## src/rtl/nfc_cmd_decoder_if.sv

```systemverilog
// nfc_cmd_decoder_if: bus bundles used by nfc_cmd_decoder.
//  nfc_cmd_if   host command channel (master = host, slave = decoder)
//   opcode[5:0], targetID[4:0], sourceID[4:0], address[31:0], length[15:0],
//   cmdValid (host -> decoder), cmdReady (decoder -> host)
//  nfc_exec_if  executor request channel (master = decoder, slave = executor)
//   opcode, targetID, sourceID, length, way[NumberOfWays-1:0], colAddr[15:0],
//   rowAddr[23:0], valid (decoder -> executor); ready, done (executor -> decoder)
interface nfc_cmd_if;
    logic [5:0]  opcode;
    logic [4:0]  targetID;
    logic [4:0]  sourceID;
    logic [31:0] address;
    logic [15:0] length;
    logic        cmdValid;
    logic        cmdReady;
    modport master (output opcode, targetID, sourceID, address, length, cmdValid, input cmdReady);
    modport slave (input opcode, targetID, sourceID, address, length, cmdValid, output cmdReady);
endinterface

interface nfc_exec_if #(parameter int NumberOfWays = 2);
    logic [5:0]              opcode;
    logic [4:0]              targetID;
    logic [4:0]              sourceID;
    logic [15:0]             length;
    logic [NumberOfWays-1:0] way;
    logic [15:0]             colAddr;
    logic [23:0]             rowAddr;
    logic                    valid;
    logic                    ready;
    logic                    done;
    modport master (output opcode, targetID, sourceID, length, way, colAddr, rowAddr, valid,
                    input ready, done);
    modport slave (input opcode, targetID, sourceID, length, way, colAddr, rowAddr, valid,
                   output ready, done);
endinterface

```

## src/rtl/nfc_cmd_decoder.sv

```systemverilog
// nfc_cmd_decoder: host command responder for the NAND flash controller.
//  Register opcodes (way/column/row) are absorbed locally; NAND operation opcodes
//  1..7 are forwarded to the executor with a snapshot of way/column/row, and the
//  host is held off (cmdReady low) until the executor signals done.
// Ports:
//  iSystemClock  system clock, rising edge
//  iReset_n      asynchronous active-low reset
//  cmdBus        nfc_cmd_if.slave   host command channel
//  execBus       nfc_exec_if.master executor request channel
//  oActiveWay    current one-hot way register
//  oIllegal      one-cycle pulse on a rejected command
// Configuration macro:
//  NFC_ROW_AUTOINC_EN  row register increments (mod 2^24) on completion of
//                      program (6'b000011) and read page (6'b000100).
module nfc_cmd_decoder #(
    parameter int                    NumberOfWays = 2,
    parameter logic [NumberOfWays-1:0] DefaultWay = NumberOfWays'(1)
) (
    input  logic              iSystemClock,
    input  logic              iReset_n,
    nfc_cmd_if.slave          cmdBus,
    nfc_exec_if.master        execBus,
    output logic [NumberOfWays-1:0] oActiveWay,
    output logic              oIllegal
);
    typedef enum logic [1:0] {Idle, Dispatch, WaitDone} state_t;

    state_t state, nextState;

    logic [NumberOfWays-1:0] wayReg;
    logic [15:0]             colReg;
    logic [23:0]             rowReg;
    logic                    illegal;
    logic [5:0]              exOpcode;
    logic [4:0]              exTarget;
    logic [4:0]              exSource;
    logic [15:0]             exLength;
    logic [NumberOfWays-1:0] exWay;
    logic [15:0]             exCol;
    logic [23:0]             exRow;

    logic accept, isWayWr, isColWr, isRowWr, isNandOp, wayLegal;

    assign accept   = (state == Idle) && cmdBus.cmdValid;
    assign isWayWr  = cmdBus.opcode == 6'b100000;
    assign isColWr  = cmdBus.opcode == 6'b100010;
    assign isRowWr  = cmdBus.opcode == 6'b100100;
    assign isNandOp = cmdBus.opcode inside {[6'd1:6'd7]};
    // A way write is legal only if the way field is one-hot and the rest of the
    // low address byte is clear.
    assign wayLegal = $onehot(cmdBus.address[NumberOfWays-1:0]) &&
                      ((cmdBus.address[7:0] >> NumberOfWays) == 8'd0);

    always_ff @(posedge iSystemClock or negedge iReset_n) begin
        if (!iReset_n) state <= Idle;
        else           state <= nextState;
    end

    always_comb begin
        nextState = (state == Idle && accept && isNandOp)   ? Dispatch :
                    (state == Dispatch && execBus.ready)    ? WaitDone :
                    (state == WaitDone && execBus.done)     ? Idle     : state;
    end

    always_comb begin
        cmdBus.cmdReady = state == Idle;
        execBus.valid   = state == Dispatch;
    end

    always_ff @(posedge iSystemClock or negedge iReset_n) begin
        if (!iReset_n) begin
            wayReg   <= DefaultWay;
            colReg   <= '0;
            rowReg   <= '0;
            illegal  <= 1'b0;
            exOpcode <= '0;
            exTarget <= '0;
            exSource <= '0;
            exLength <= '0;
            exWay    <= '0;
            exCol    <= '0;
            exRow    <= '0;
        end else begin
            illegal <= 1'b0;
            if (accept) begin
                if (isWayWr) begin
                    if (wayLegal) wayReg <= cmdBus.address[NumberOfWays-1:0];
                    else          illegal <= 1'b1;
                end else if (isColWr) begin
                    colReg <= cmdBus.address[15:0];
                end else if (isRowWr) begin
                    rowReg <= cmdBus.address[23:0];
                end else if (isNandOp) begin
                    // Snapshot so later register writes cannot disturb this operation.
                    exOpcode <= cmdBus.opcode;
                    exTarget <= cmdBus.targetID;
                    exSource <= cmdBus.sourceID;
                    exLength <= cmdBus.length;
                    exWay    <= wayReg;
                    exCol    <= colReg;
                    exRow    <= rowReg;
                end else begin
                    illegal <= 1'b1;
                end
            end
`ifdef NFC_ROW_AUTOINC_EN
            // Cannot collide with a row write: those are only accepted in Idle.
            if (state == WaitDone && execBus.done && (exOpcode == 6'b000011 || exOpcode == 6'b000100))
                rowReg <= rowReg + 24'd1;
`endif
        end
    end

    assign execBus.opcode   = exOpcode;
    assign execBus.targetID = exTarget;
    assign execBus.sourceID = exSource;
    assign execBus.length   = exLength;
    assign execBus.way      = exWay;
    assign execBus.colAddr  = exCol;
    assign execBus.rowAddr  = exRow;
    assign oActiveWay       = wayReg;
    assign oIllegal         = illegal;
endmodule

```

## src/flat_wrapper.sv

```systemverilog
// flat-port wrapper written by rule: the top's interface ports become plain ports
module nfc_cmd_decoder_flat 
#(
    parameter int                    NumberOfWays = 2,
    parameter logic [NumberOfWays-1:0] DefaultWay = NumberOfWays'(1)
)
  (iSystemClock, iReset_n, oActiveWay, oIllegal, cmdBus_opcode, cmdBus_targetID, cmdBus_sourceID, cmdBus_address, cmdBus_length, cmdBus_cmdValid, cmdBus_cmdReady, execBus_opcode, execBus_targetID, execBus_sourceID, execBus_length, execBus_way, execBus_colAddr, execBus_rowAddr, execBus_valid, execBus_ready, execBus_done);
  nfc_cmd_if cmdBus_i ();
  nfc_exec_if #(.NumberOfWays(NumberOfWays)) execBus_i ();
  input  logic iSystemClock;
  input  logic iReset_n;
  output logic [NumberOfWays-1:0] oActiveWay;
  output logic oIllegal;
  input wire logic [$bits(cmdBus_i.opcode)-1:0] cmdBus_opcode;
  input wire logic [$bits(cmdBus_i.targetID)-1:0] cmdBus_targetID;
  input wire logic [$bits(cmdBus_i.sourceID)-1:0] cmdBus_sourceID;
  input wire logic [$bits(cmdBus_i.address)-1:0] cmdBus_address;
  input wire logic [$bits(cmdBus_i.length)-1:0] cmdBus_length;
  input wire logic [$bits(cmdBus_i.cmdValid)-1:0] cmdBus_cmdValid;
  output wire logic [$bits(cmdBus_i.cmdReady)-1:0] cmdBus_cmdReady;
  output wire logic [$bits(execBus_i.opcode)-1:0] execBus_opcode;
  output wire logic [$bits(execBus_i.targetID)-1:0] execBus_targetID;
  output wire logic [$bits(execBus_i.sourceID)-1:0] execBus_sourceID;
  output wire logic [$bits(execBus_i.length)-1:0] execBus_length;
  output wire logic [$bits(execBus_i.way)-1:0] execBus_way;
  output wire logic [$bits(execBus_i.colAddr)-1:0] execBus_colAddr;
  output wire logic [$bits(execBus_i.rowAddr)-1:0] execBus_rowAddr;
  output wire logic [$bits(execBus_i.valid)-1:0] execBus_valid;
  input wire logic [$bits(execBus_i.ready)-1:0] execBus_ready;
  input wire logic [$bits(execBus_i.done)-1:0] execBus_done;
  assign cmdBus_i.opcode = cmdBus_opcode;
  assign cmdBus_i.targetID = cmdBus_targetID;
  assign cmdBus_i.sourceID = cmdBus_sourceID;
  assign cmdBus_i.address = cmdBus_address;
  assign cmdBus_i.length = cmdBus_length;
  assign cmdBus_i.cmdValid = cmdBus_cmdValid;
  assign cmdBus_cmdReady = cmdBus_i.cmdReady;
  assign execBus_opcode = execBus_i.opcode;
  assign execBus_targetID = execBus_i.targetID;
  assign execBus_sourceID = execBus_i.sourceID;
  assign execBus_length = execBus_i.length;
  assign execBus_way = execBus_i.way;
  assign execBus_colAddr = execBus_i.colAddr;
  assign execBus_rowAddr = execBus_i.rowAddr;
  assign execBus_valid = execBus_i.valid;
  assign execBus_i.ready = execBus_ready;
  assign execBus_i.done = execBus_done;
  nfc_cmd_decoder #(.NumberOfWays(NumberOfWays), .DefaultWay(DefaultWay)) u_core (.iSystemClock(iSystemClock), .iReset_n(iReset_n), .cmdBus(cmdBus_i), .execBus(execBus_i), .oActiveWay(oActiveWay), .oIllegal(oIllegal));
endmodule
```

## config.mk

```make
export PLATFORM = ihp-sg13g2
export DESIGN_NAME = nfc_cmd_decoder_flat
export DESIGN_NICKNAME = d
export VERILOG_FILES = /design/src/rtl/nfc_cmd_decoder_if.sv /design/src/rtl/nfc_cmd_decoder.sv /design/src/flat_wrapper.sv
export SDC_FILE = /design/constraint.sdc
export NUM_CORES = 1
export LEC_CHECK = 0
export ABC_AREA = 1
export BUFFER_PORTS_ARGS = -buffer_cell sg13g2_buf_2
export CORE_MARGIN = 30
export CORE_UTILIZATION = 40
export DETAILED_ROUTE_END_ITERATION = 6
export SYNTH_ARGS = -nofsm -noshare
export SYNTH_HDL_FRONTEND = slang
export SYNTH_SLANG_ARGS = --single-unit
```

## constraint.sdc

```tcl
create_clock -name iSystemClock -period 2.02 [get_ports iSystemClock]
set_input_delay 0.404 -clock iSystemClock [delete_from_list [all_inputs] [get_ports iSystemClock]]
set_output_delay 0.404 -clock iSystemClock [all_outputs]
set_load 0.005 [all_outputs]
```

==> flow_summary_export.csv, run 1 <==
group,metric,value,unit
pwr,power_per_cell_area,635,nW/um^2
detailed_routing,detail_route.first_pass.iterations,4,
critical_path,endpoint_kind,"flop",
pwr,comb_power_share,0.074,
synthesis,syn-instance-count,527,
detailed_routing,route.vias.total,4148,
grt,maximum_number_of_pins_on_one_net_before_global_route_repair,17,
timing,max_slew_margin,0.905,
critical_path,critical_path.cell_chain,"nor2_2 > and2_1 > nand3_1 > buf_1 > buf_1 > buf_1 > nand2_1 > o21ai_1",
detailed_routing,detail_route.wl_per_cell,26.9,um
clock_network,clockBufferDepth,3,
cells_and_area,final_net_count,825,
clock_network,clock_insertion_delay_at_the_later_pin_of_the_skew_report,370,ps
timing,timing.final.ws_setup,642,ps
pwr,peakVddDrop,8480,uV
synthesis,synth_warnings,1,
min_path,type_of_the_tightest_min_delay_check,"in -> reg",
floorplan,die_h,210,um
placement,gp_congestion,0.558,
grt,antenna_found_initial,0,
cells_and_area,mostFrequentLayoutCell,"nand2_1",
grt,groute.layer.metal3.usage,0.0971,
grt,groute.usage.overall,0.0634,
floorplan,placement_rows,39,
critical_path,timing.reg2reg.worst_path_depth,8,
floorplan,design.die.area,44100,um^2
clock_network,cts-htree-levels,5,
grt,first_global_vias,4379,
placement,portBuffers,139,
critical_path,worstPathMaxFanout,8,
floorplan,die_width,210,um
synthesis,post_synth.cell_area_avg,17.1,um^2
critical_path,cp_common_cell,"buf_1",
grt,grt_first_pass_wirelength,31300,um
detailed_routing,routed_wirelength,20500,um
run_status,violations,"fanout limit",
synthesis,syn-num-nets,596,
timing,grt_setup_unrepaired,"false",
timing,final_max_slew_viol_count,0,
pwr,internal_power,6.29,mW
critical_path,crit_path_start_kind,"flop",
pwr,power_frac_clock,0.430,
timing,period_minus_slack,1380,ps
timing,fin_worst_hold_slack,214,ps
timing,hold_viol_final,0,
cells_and_area,insertedDiodeCount,0,
cells_and_area,final_util,0.545,
floorplan,io_pins,148,
floorplan,initial_utilization,0.408,
critical_path,worst-endpoint-required,2260,ps
detailed_routing,drc,0,
synthesis,yosys.cell_types.count,20,
timing,setup_viol_count_final,0,
critical_path,crit_type,"reg -> reg",
synthesis,synth.cell_area,8990,um^2
synthesis,ys_ff_latch,119,
synthesis,area_leader_netlist,"dfrbpq_1",
grt,grt_use_metal4,0,
critical_path,worstPathArrival,1620,ps
clock_network,path_clk_slew,20,ps
grt,overflow,0,
detailed_routing,detail_route.vias_per_cell,5.44,
pwr,netSwitchingPower,1.34,mW
cells_and_area,layout.cells.most_common_list,"163 x nand2_1, 140 x buf_2, 119 x dfrbpq_1",
critical_path,max_incr_delay_on_cp,210,ps
pwr,p_seq_frac,0.495,
floorplan,nWellTaps,0,
detailed_routing,final_antenna_net_count,0,
clock_network,cts_tree,"built",
cells_and_area,area.growth.synth_to_final,33.5,%
clock_network,cts_root_buffer,"buf_8",
timing,fin_crit_sh,0.682,
floorplan,core_region_area,22000,um^2
min_path,number_of_cells_on_the_worst_hold_path,3,
grt,global_route.usage.metal2,0.164,
clock_network,hold_buffer_count_at_cts,0,
critical_path,timing.critical_path.slowest_stage_cell,"dfrbpq_1",
cells_and_area,layout-drive-gt1-share,0.254,
run,timing.max_cap.violations,0,
timing,max_clock_freq,725,MHz
timing,worst_clock_skew,5.04,ps
pwr,swShare,0.175,
pwr,power.static_leakage,705,nW
placement,dp_hpwl,16400,um
run_status,run_status,"complete, but fails checks",
clock_network,cts_resized,0,
clock_network,tritoncts_num_sinks,119,
clock_network,cts_inserted_buffers,49,
timing,worst-slew-pin-transition,237,ps
detailed_routing,drt_iter0_markers,140,
timing,fin_tns_setup,0,ps
synthesis,post_synth_top_area_share,0.649,
synthesis,synth_top_cells_by_area,"dfrbpq_1 65%, nand2_1 13%, o21ai_1 7.3%",
clock_network,cts.repair_timing.setup_buffer_count,0,
synthesis,ys_seq_area_frac,0.649,
placement,post-place-ws,360,ps
timing,drv_fanout,1,
grt,grt_busiest_layer,"Metal2",
flip-flops by register name (all words and copies together), names as in the netlist, 2 cells and up:
| signal | cells |
|---|---|
| u_core.execBus.targetID | 5 |
| u_core.execBus.sourceID | 5 |
| u_core.execBus.rowAddr | 24 |
| u_core.execBus.length | 16 |
| u_core.state | 2 |
| u_core.execBus.way | 2 |
| u_core.execBus.opcode | 6 |
| u_core.execBus.colAddr | 16 |
| u_core.rowReg | 24 |
| u_core.colReg | 16 |
| u_core.oActiveWay | 2 |
kinds of logic after synthesis:
logic type                Yosys count  share of synthesized area
DFF                               119                      0.649
xor gates and xnor gates            1                    0.00161
and+or+nand+nor                   228                      0.197
buffers and inverters             106                     0.0793
AOI/OAI and AO/OA                  73                     0.0739
cell usage after synthesis (all sizes together):
cell type / count
a22oi: 1
inv: 79
nor3: 2
nand3: 42
nand4: 3
xnor2: 1
nand2b: 1
and2: 2
nand2: 165
o21ai: 72
dfrbpq: 119
buf: 27
nor2: 10
nor2b: 3
metal layers:
layer	share of wire	wire length, um
Metal5	0	0
Metal3	0.41	8400
Metal2	0.58	12000
Metal4	0.0090	185
path summary, 6_finish.rpt:
check / from / to / slack (ps)
setup / recovery: u_core.state[1] / u_core.execBus.rowAddr[12] / 640
hold / removal: cmdBus_address[17] / u_core.rowReg[17] / 210
setup reg to reg: u_core.state[1] / u_core.execBus.rowAddr[12] / 640
hold reg to reg: u_core.execBus.opcode[5] / u_core.execBus.opcode[5] / 280
max in group asynchronous: iReset_n / u_core.rowReg[7] / 1200
min in group asynchronous: iReset_n / u_core.state[1] / 280
power groups by stage:
stage                     combinational [mW]  clock (mW)  sequential (mW)
final                                  0.567        3.28             3.78
after global routing                   0.652        3.44             3.80
after CTS                              0.587        3.31             3.78
after detailed placement               0.583           0             3.80
after global placement                 0.567           0             3.79
after floorplan                        0.211           0             3.78
metrics by stage:
step                instance area (um^2)  total power [mW]  instances
global placement                   10500              4.36        705
floorplan                           8990              4.00        527
global route                       12000              7.89        763
CTS                                12000              7.68        763
finish                             12000              7.62        763
detailed placement                 10500              4.39        705
worst max-delay path: cells and delay by family (launching register included):
| kind | cells | cell delay [ps] |
|---|---|---|
| compound gates | 1 | 60 |
| buf+inv | 3 | 490 |
| flops | 1 | 210 |
| simple gates | 4 | 480 |
layout make-up:
type | count | area (um^2)
timing repair buffer | 205 | 1740
sequential | 119 | 5830
fill | 1243 | 10000
clock inverter | 9 | 49.0
multi-input combinational | 302 | 2450
inverter | 79 | 434
clock buffer | 49 | 1500
Power figures use the tool's default switching activity.
==> run 2, diff against run 1 <==
Clock period 2.02 ns to 1.3 ns, I/O delays scaled along.
==> flow_summary_export.csv, run 2 (synthesis results as in run 1) <==
group,metric,value,unit
pwr,peakVddDrop,22800,uV
placement,gp_congestion,0.557,
detailed_routing,final_antenna_net_count,0,
grt,antenna_found_initial,0,
cells_and_area,area.growth.synth_to_final,35.4,%
critical_path,crit_type,"reg -> reg",
clock_network,hold_buffer_count_at_cts,0,
floorplan,die_h,210,um
grt,maximum_number_of_pins_on_one_net_before_global_route_repair,17,
floorplan,die_width,210,um
placement,portBuffers,139,
run_status,violations,"fanout limit",
timing,fin_tns_setup,0,ps
run_status,run_status,"complete, but fails checks",
detailed_routing,detail_route.wl_per_cell,26.3,um
clock_network,clock_insertion_delay_at_the_later_pin_of_the_skew_report,370,ps
cells_and_area,area_of_all_sequential_standard_cells,5830,um^2
timing,period_minus_slack,1180,ps
cells_and_area,final_net_count,833,
critical_path,max_incr_delay_on_cp,210,ps
timing,fin_crit_sh,0.911,
critical_path,timing.critical_path.slowest_stage_cell,"dfrbpq_1",
cells_and_area,combined_area_of_the_multi_input_logic_cells,2450,um^2
clock_network,cts_tree,"built",
timing,max_slew_margin,0.911,
floorplan,placement_rows,39,
detailed_routing,drc,0,
detailed_routing,detail_route.first_pass.iterations,4,
critical_path,path_delay_family,"simple AND/OR/NAND/NOR gates",
detailed_routing,drt_iter0_markers,151,
timing,worst_clock_skew,6.42,ps
cells_and_area,layout-drive-gt1-share,0.288,
timing,hold_viol_final,0,
critical_path,critPathBufInv,3,
clock_network,path_clk_slew,20,ps
cells_and_area,layout.cells.most_common_list,"163 x nand2_1, 162 x buf_2, 119 x dfrbpq_1",
clock_network,cts_inserted_buffers,49,
cells_and_area,filler_cell_count,1187,
floorplan,nWellTaps,0,
timing,worst-slew-pin-transition,224,ps
timing,max_clock_freq,844,MHz
detailed_routing,detail_route.vias_per_cell,5.33,
detailed_routing,route.vias.total,4107,
detailed_routing,routed_wirelength,20300,um
floorplan,core_region_area,22000,um^2
clock_network,tritoncts_num_sinks,119,
critical_path,worst-endpoint-required,1530,ps
clock_network,clockBufferDepth,3,
grt,overflow,0,
clock_network,cts_root_buffer,"buf_8",
critical_path,worstPathArrival,1410,ps
run,timing.max_cap.violations,0,
critical_path,crit_path_start_kind,"flop",
floorplan,initial_utilization,0.408,
critical_path,worstPathMaxFanout,8,
pwr,power.static_leakage,707,nW
grt,grt_first_pass_wirelength,30800,um
clock_network,cts-htree-levels,5,
timing,grt_setup_unrepaired,"false",
critical_path,critical_path.cell_chain,"nor2_2 > and2_2 > nand3_1 > buf_8 > buf_4 > buf_1 > o21ai_1",
min_path,type_of_the_tightest_min_delay_check,"in -> reg",
placement,post-place-ws,37.0,ps
timing,timing.final.ws_setup,116,ps
pwr,power_per_cell_area,972,nW/um^2
grt,first_global_vias,4309,
cells_and_area,mostFrequentLayoutCell,"nand2_1",
floorplan,io_pins,148,
timing,drv_fanout,1,
critical_path,endpoint_kind,"flop",
timing,setup_viol_count_final,0,
cells_and_area,insertedDiodeCount,0,
placement,dp_hpwl,16100,um
timing,final_max_slew_viol_count,0,
pwr,power.total,11.8,mW
floorplan,design.die.area,44100,um^2
grt,groute.usage.overall,0.0623,
## run 2: changes by cell type in the layout (fill, tap and decap cells not counted), sizes merged
cell  before  now
buf      254  262
## run 2: stage by stage
| stage | hold slack, ps | utilization | instance area, um^2 | cells |
|---|---|---|---|---|
| 2_1_floorplan | 264 | - | 8990 | 527 |
| 3_3_place_gp | 264 | 0.482 | 10600 | 713 |
| 3_5_place_dp | 267 | 0.482 | 10600 | 713 |
| 4_1_cts | 46.8 | 0.553 | 12200 | 771 |
| 5_1_grt | 38.2 | 0.553 | 12200 | 771 |
| 6_report | 64.5 | 0.553 | 12200 | 771 |
## run 2: final timing paths
path                                         endpoint  cells past startpoint                startpoint  slack (ps)
max reg2reg                u_core.execBus.colAddr[14]                      7           u_core.state[1]         120
max in group asynchronous  u_core.execBus.rowAddr[18]                      3                  iReset_n         730
min in group asynchronous             u_core.state[0]                      1                  iReset_n         160
min                        u_core.execBus.targetID[4]                      3        cmdBus_targetID[4]          60
max                        u_core.execBus.colAddr[14]                      7           u_core.state[1]         120
min reg2reg                  u_core.execBus.opcode[5]                      1  u_core.execBus.opcode[5]         270
## run 2: cell type report
type,count,share of cell area
Clock inverter,9,0.00403
Timing Repair Buffer,213,0.156
Multi-Input combinational cell,302,0.201
Sequential cell,119,0.479
Inverter,79,0.0356
Clock buffer,49,0.124
## run 2: worst min-delay path: stages
cell,delay (ps)
buf_2,60
inv_1,30
o21ai_1,50
## run 2: repair_timing
action	in CTS	in global routing
setup buffers	0	0
setup endpoints to repair	0	1
resized for setup	0	1
## run 2: layer usage
layer	track usage	wire, um	vias to the layer above
Metal3	0.0949	8520	37
Metal5	0	0	-
Metal4	0	198	0
Metal1	-	-	2228
Metal2	0.161	11600	1842
## run 2: where the power goes
part / switching [mW] / internal (mW)
Sequential: 0.175 / 5.69
Clock: 1.41 / 3.66
Combinational: 0.466 / 0.430
==> run 3, diff against run 2 <==
Settings changed: CELL_PAD_IN_SITES_DETAIL_PLACEMENT from default to 0, CELL_PAD_IN_SITES_GLOBAL_PLACEMENT from default to 2, CORE_UTILIZATION 40 to 34, PLACE_DENSITY_LB_ADDON from default to 0.1, RECOVER_POWER from default to 50.
==> flow_summary_export.csv, run 3 (synthesis results as in run 1) <==
group,metric,value,unit
critical_path,crit_type,"reg -> reg",
clock_network,cts-htree-levels,5,
grt,overflow,0,
placement,post-place-ws,5.37,ps
critical_path,timing.critical_path.slowest_stage_cell,"dfrbpq_1",
timing,drv_fanout,1,
clock_network,clockBufferDepth,3,
timing,hold_viol_final,0,
cells_and_area,filler_cell_count,1586,
run,timing.max_cap.violations,0,
critical_path,worstPathArrival,1420,ps
placement,dp_hpwl,16900,um
floorplan,die_width,223,um
cells_and_area,area.growth.synth_to_final,34.8,%
floorplan,io_pins,148,
grt,first_global_vias,4480,
timing,final_max_slew_viol_count,0,
grt,groute.usage.overall,0.0577,
grt,grt_first_pass_wirelength,31300,um
pwr,power_per_cell_area,973,nW/um^2
cells_and_area,layout-drive-gt1-share,0.224,
timing,period_minus_slack,1170,ps
timing,fin_tns_setup,0,ps
detailed_routing,detailroute.wirelength.metal4,318,um
run_status,violations,"fanout limit",
placement,dpl.cell_count,714,
detailed_routing,drt-metal2-wl,11500,um
cells_and_area,final_net_count,835,
clock_network,path_clk_slew,20,ps
clock_network,hold_buffer_count_at_cts,0,
timing,fin_crit_sh,0.900,
floorplan,core_region_area,25800,um^2
detailed_routing,detail_route.wl_per_cell,27.3,um
pwr,power.total,11.8,mW
cells_and_area,final_util,0.470,
critical_path,worst-endpoint-required,1550,ps
detailed_routing,route.vias.total,4089,
placement,portBuffers,139,
timing,max_clock_freq,855,MHz
clock_network,tritoncts_num_sinks,119,
critical_path,cp_common_cell,"buf_1",
detailed_routing,drt_iter0_markers,117,
timing,grt_setup_unrepaired,"false",
detailed_routing,detail_route.first_pass.iterations,4,
floorplan,initial_utilization,0.349,
timing,setup_viol_count_final,0,
pwr,peakVddDrop,18500,uV
clock_network,clock_insertion_delay_at_the_later_pin_of_the_skew_report,370,ps
timing,worst-slew-pin-transition,235,ps
timing,max_slew_margin,0.906,
clock_network,cts_inserted_buffers,49,
clock_network,cts_root_buffer,"buf_8",
cells_and_area,insertedDiodeCount,0,
placement,gp_congestion,0.545,
floorplan,placement_rows,42,
detailed_routing,detail_route.vias_per_cell,5.29,
timing,worst_clock_skew,3.99,ps
critical_path,endpoint_kind,"flop",
detailed_routing,routed_wirelength,21100,um
detailed_routing,drc,0,
detailed_routing,final_antenna_net_count,0,
timing,timing.final.ws_setup,130,ps
floorplan,die_h,223,um
critical_path,max_incr_delay_on_cp,210,ps
cells_and_area,stdcell_count,773,
critical_path,critical_path.cell_chain,"nor2_2 > and2_1 > buf_1 > buf_2 > buf_1 > nand3_1 > nand2_1",
min_path,type_of_the_tightest_min_delay_check,"in -> reg",
clock_network,cts_tree,"built",
cells_and_area,layout.cells.most_common_list,"163 x nand2_1, 119 x dfrbpq_1, 111 x buf_2",
cells_and_area,area_of_all_sequential_standard_cells,5830,um^2
grt,antenna_found_initial,0,
cells_and_area,combined_area_of_the_multi_input_logic_cells,2450,um^2
floorplan,nWellTaps,0,
critical_path,crit_path_start_kind,"flop",
pwr,power.static_leakage,922,nW
grt,maximum_number_of_pins_on_one_net_before_global_route_repair,17,
cells_and_area,mostFrequentLayoutCell,"nand2_1",
detailed_routing,highest_layer,"Metal4",
run_status,run_status,"complete, but fails checks",
critical_path,worstPathMaxFanout,7,
detailed_routing,metal3_wirelength,9270,um
floorplan,design.die.area,49500,um^2
-- run 3: cell type report --
type	instances	share of cell area
Clock buffer	49	0.124
Timing Repair Buffer	215	0.153
Clock inverter	9	0.00404
Sequential cell	119	0.481
Multi-Input combinational cell	302	0.202
Inverter	79	0.0358
-- run 3: worst max-delay path, delay by kind of cell (launching register included) --
family	cells	cell delay, ps
buffers and inverters	3	470
flip-flops	1	210
AND/OR/NAND/NOR	4	370
-- run 3: layer usage --
layer / GRT usage / vias up
Metal1: - / 2240
Metal2: 0.142 / 1826
Metal3: 0.0927 / 23
Metal4: 0.000802 / 0
Metal5: 0 / -
-- run 3: repair_timing --
action	4_1_cts	5_1_grt
setup buffers	0	1
endpoints found under the setup margin	0	8
gates resized for setup	0	1
-- run 3: where the power goes --
part	internal [mW]	total, mW	switching, mW
registers	5.69	5.86	0.169
logic	0.390	0.847	0.457
clock network	3.66	5.09	1.43
total	9.74	11.8	2.05
-- run 3: worst paths after layout --
path	startpoint	to	slack, ps	depth (start not counted)
worst max register to register	u_core.state[1]	u_core.colReg[2]	130	7
min in group asynchronous	iReset_n	u_core.colReg[0]	470	2
worst min-delay path	cmdBus_address[19]	u_core.rowReg[19]	70	3
max in group asynchronous	iReset_n	u_core.execBus.rowAddr[22]	510	3
worst min register to register	u_core.execBus.opcode[3]	u_core.execBus.opcode[3]	270	1
worst max-delay path	u_core.state[1]	u_core.colReg[2]	130	7
-- run 3: stage by stage --
step	area [um^2]	hold slack (ps)
3_3_place_gp	10700	268
3_5_place_dp	10700	267
2_1_floorplan	8990	264
5_1_grt	12100	45.8
4_1_cts	12200	41.3
6_report	12100	65.9
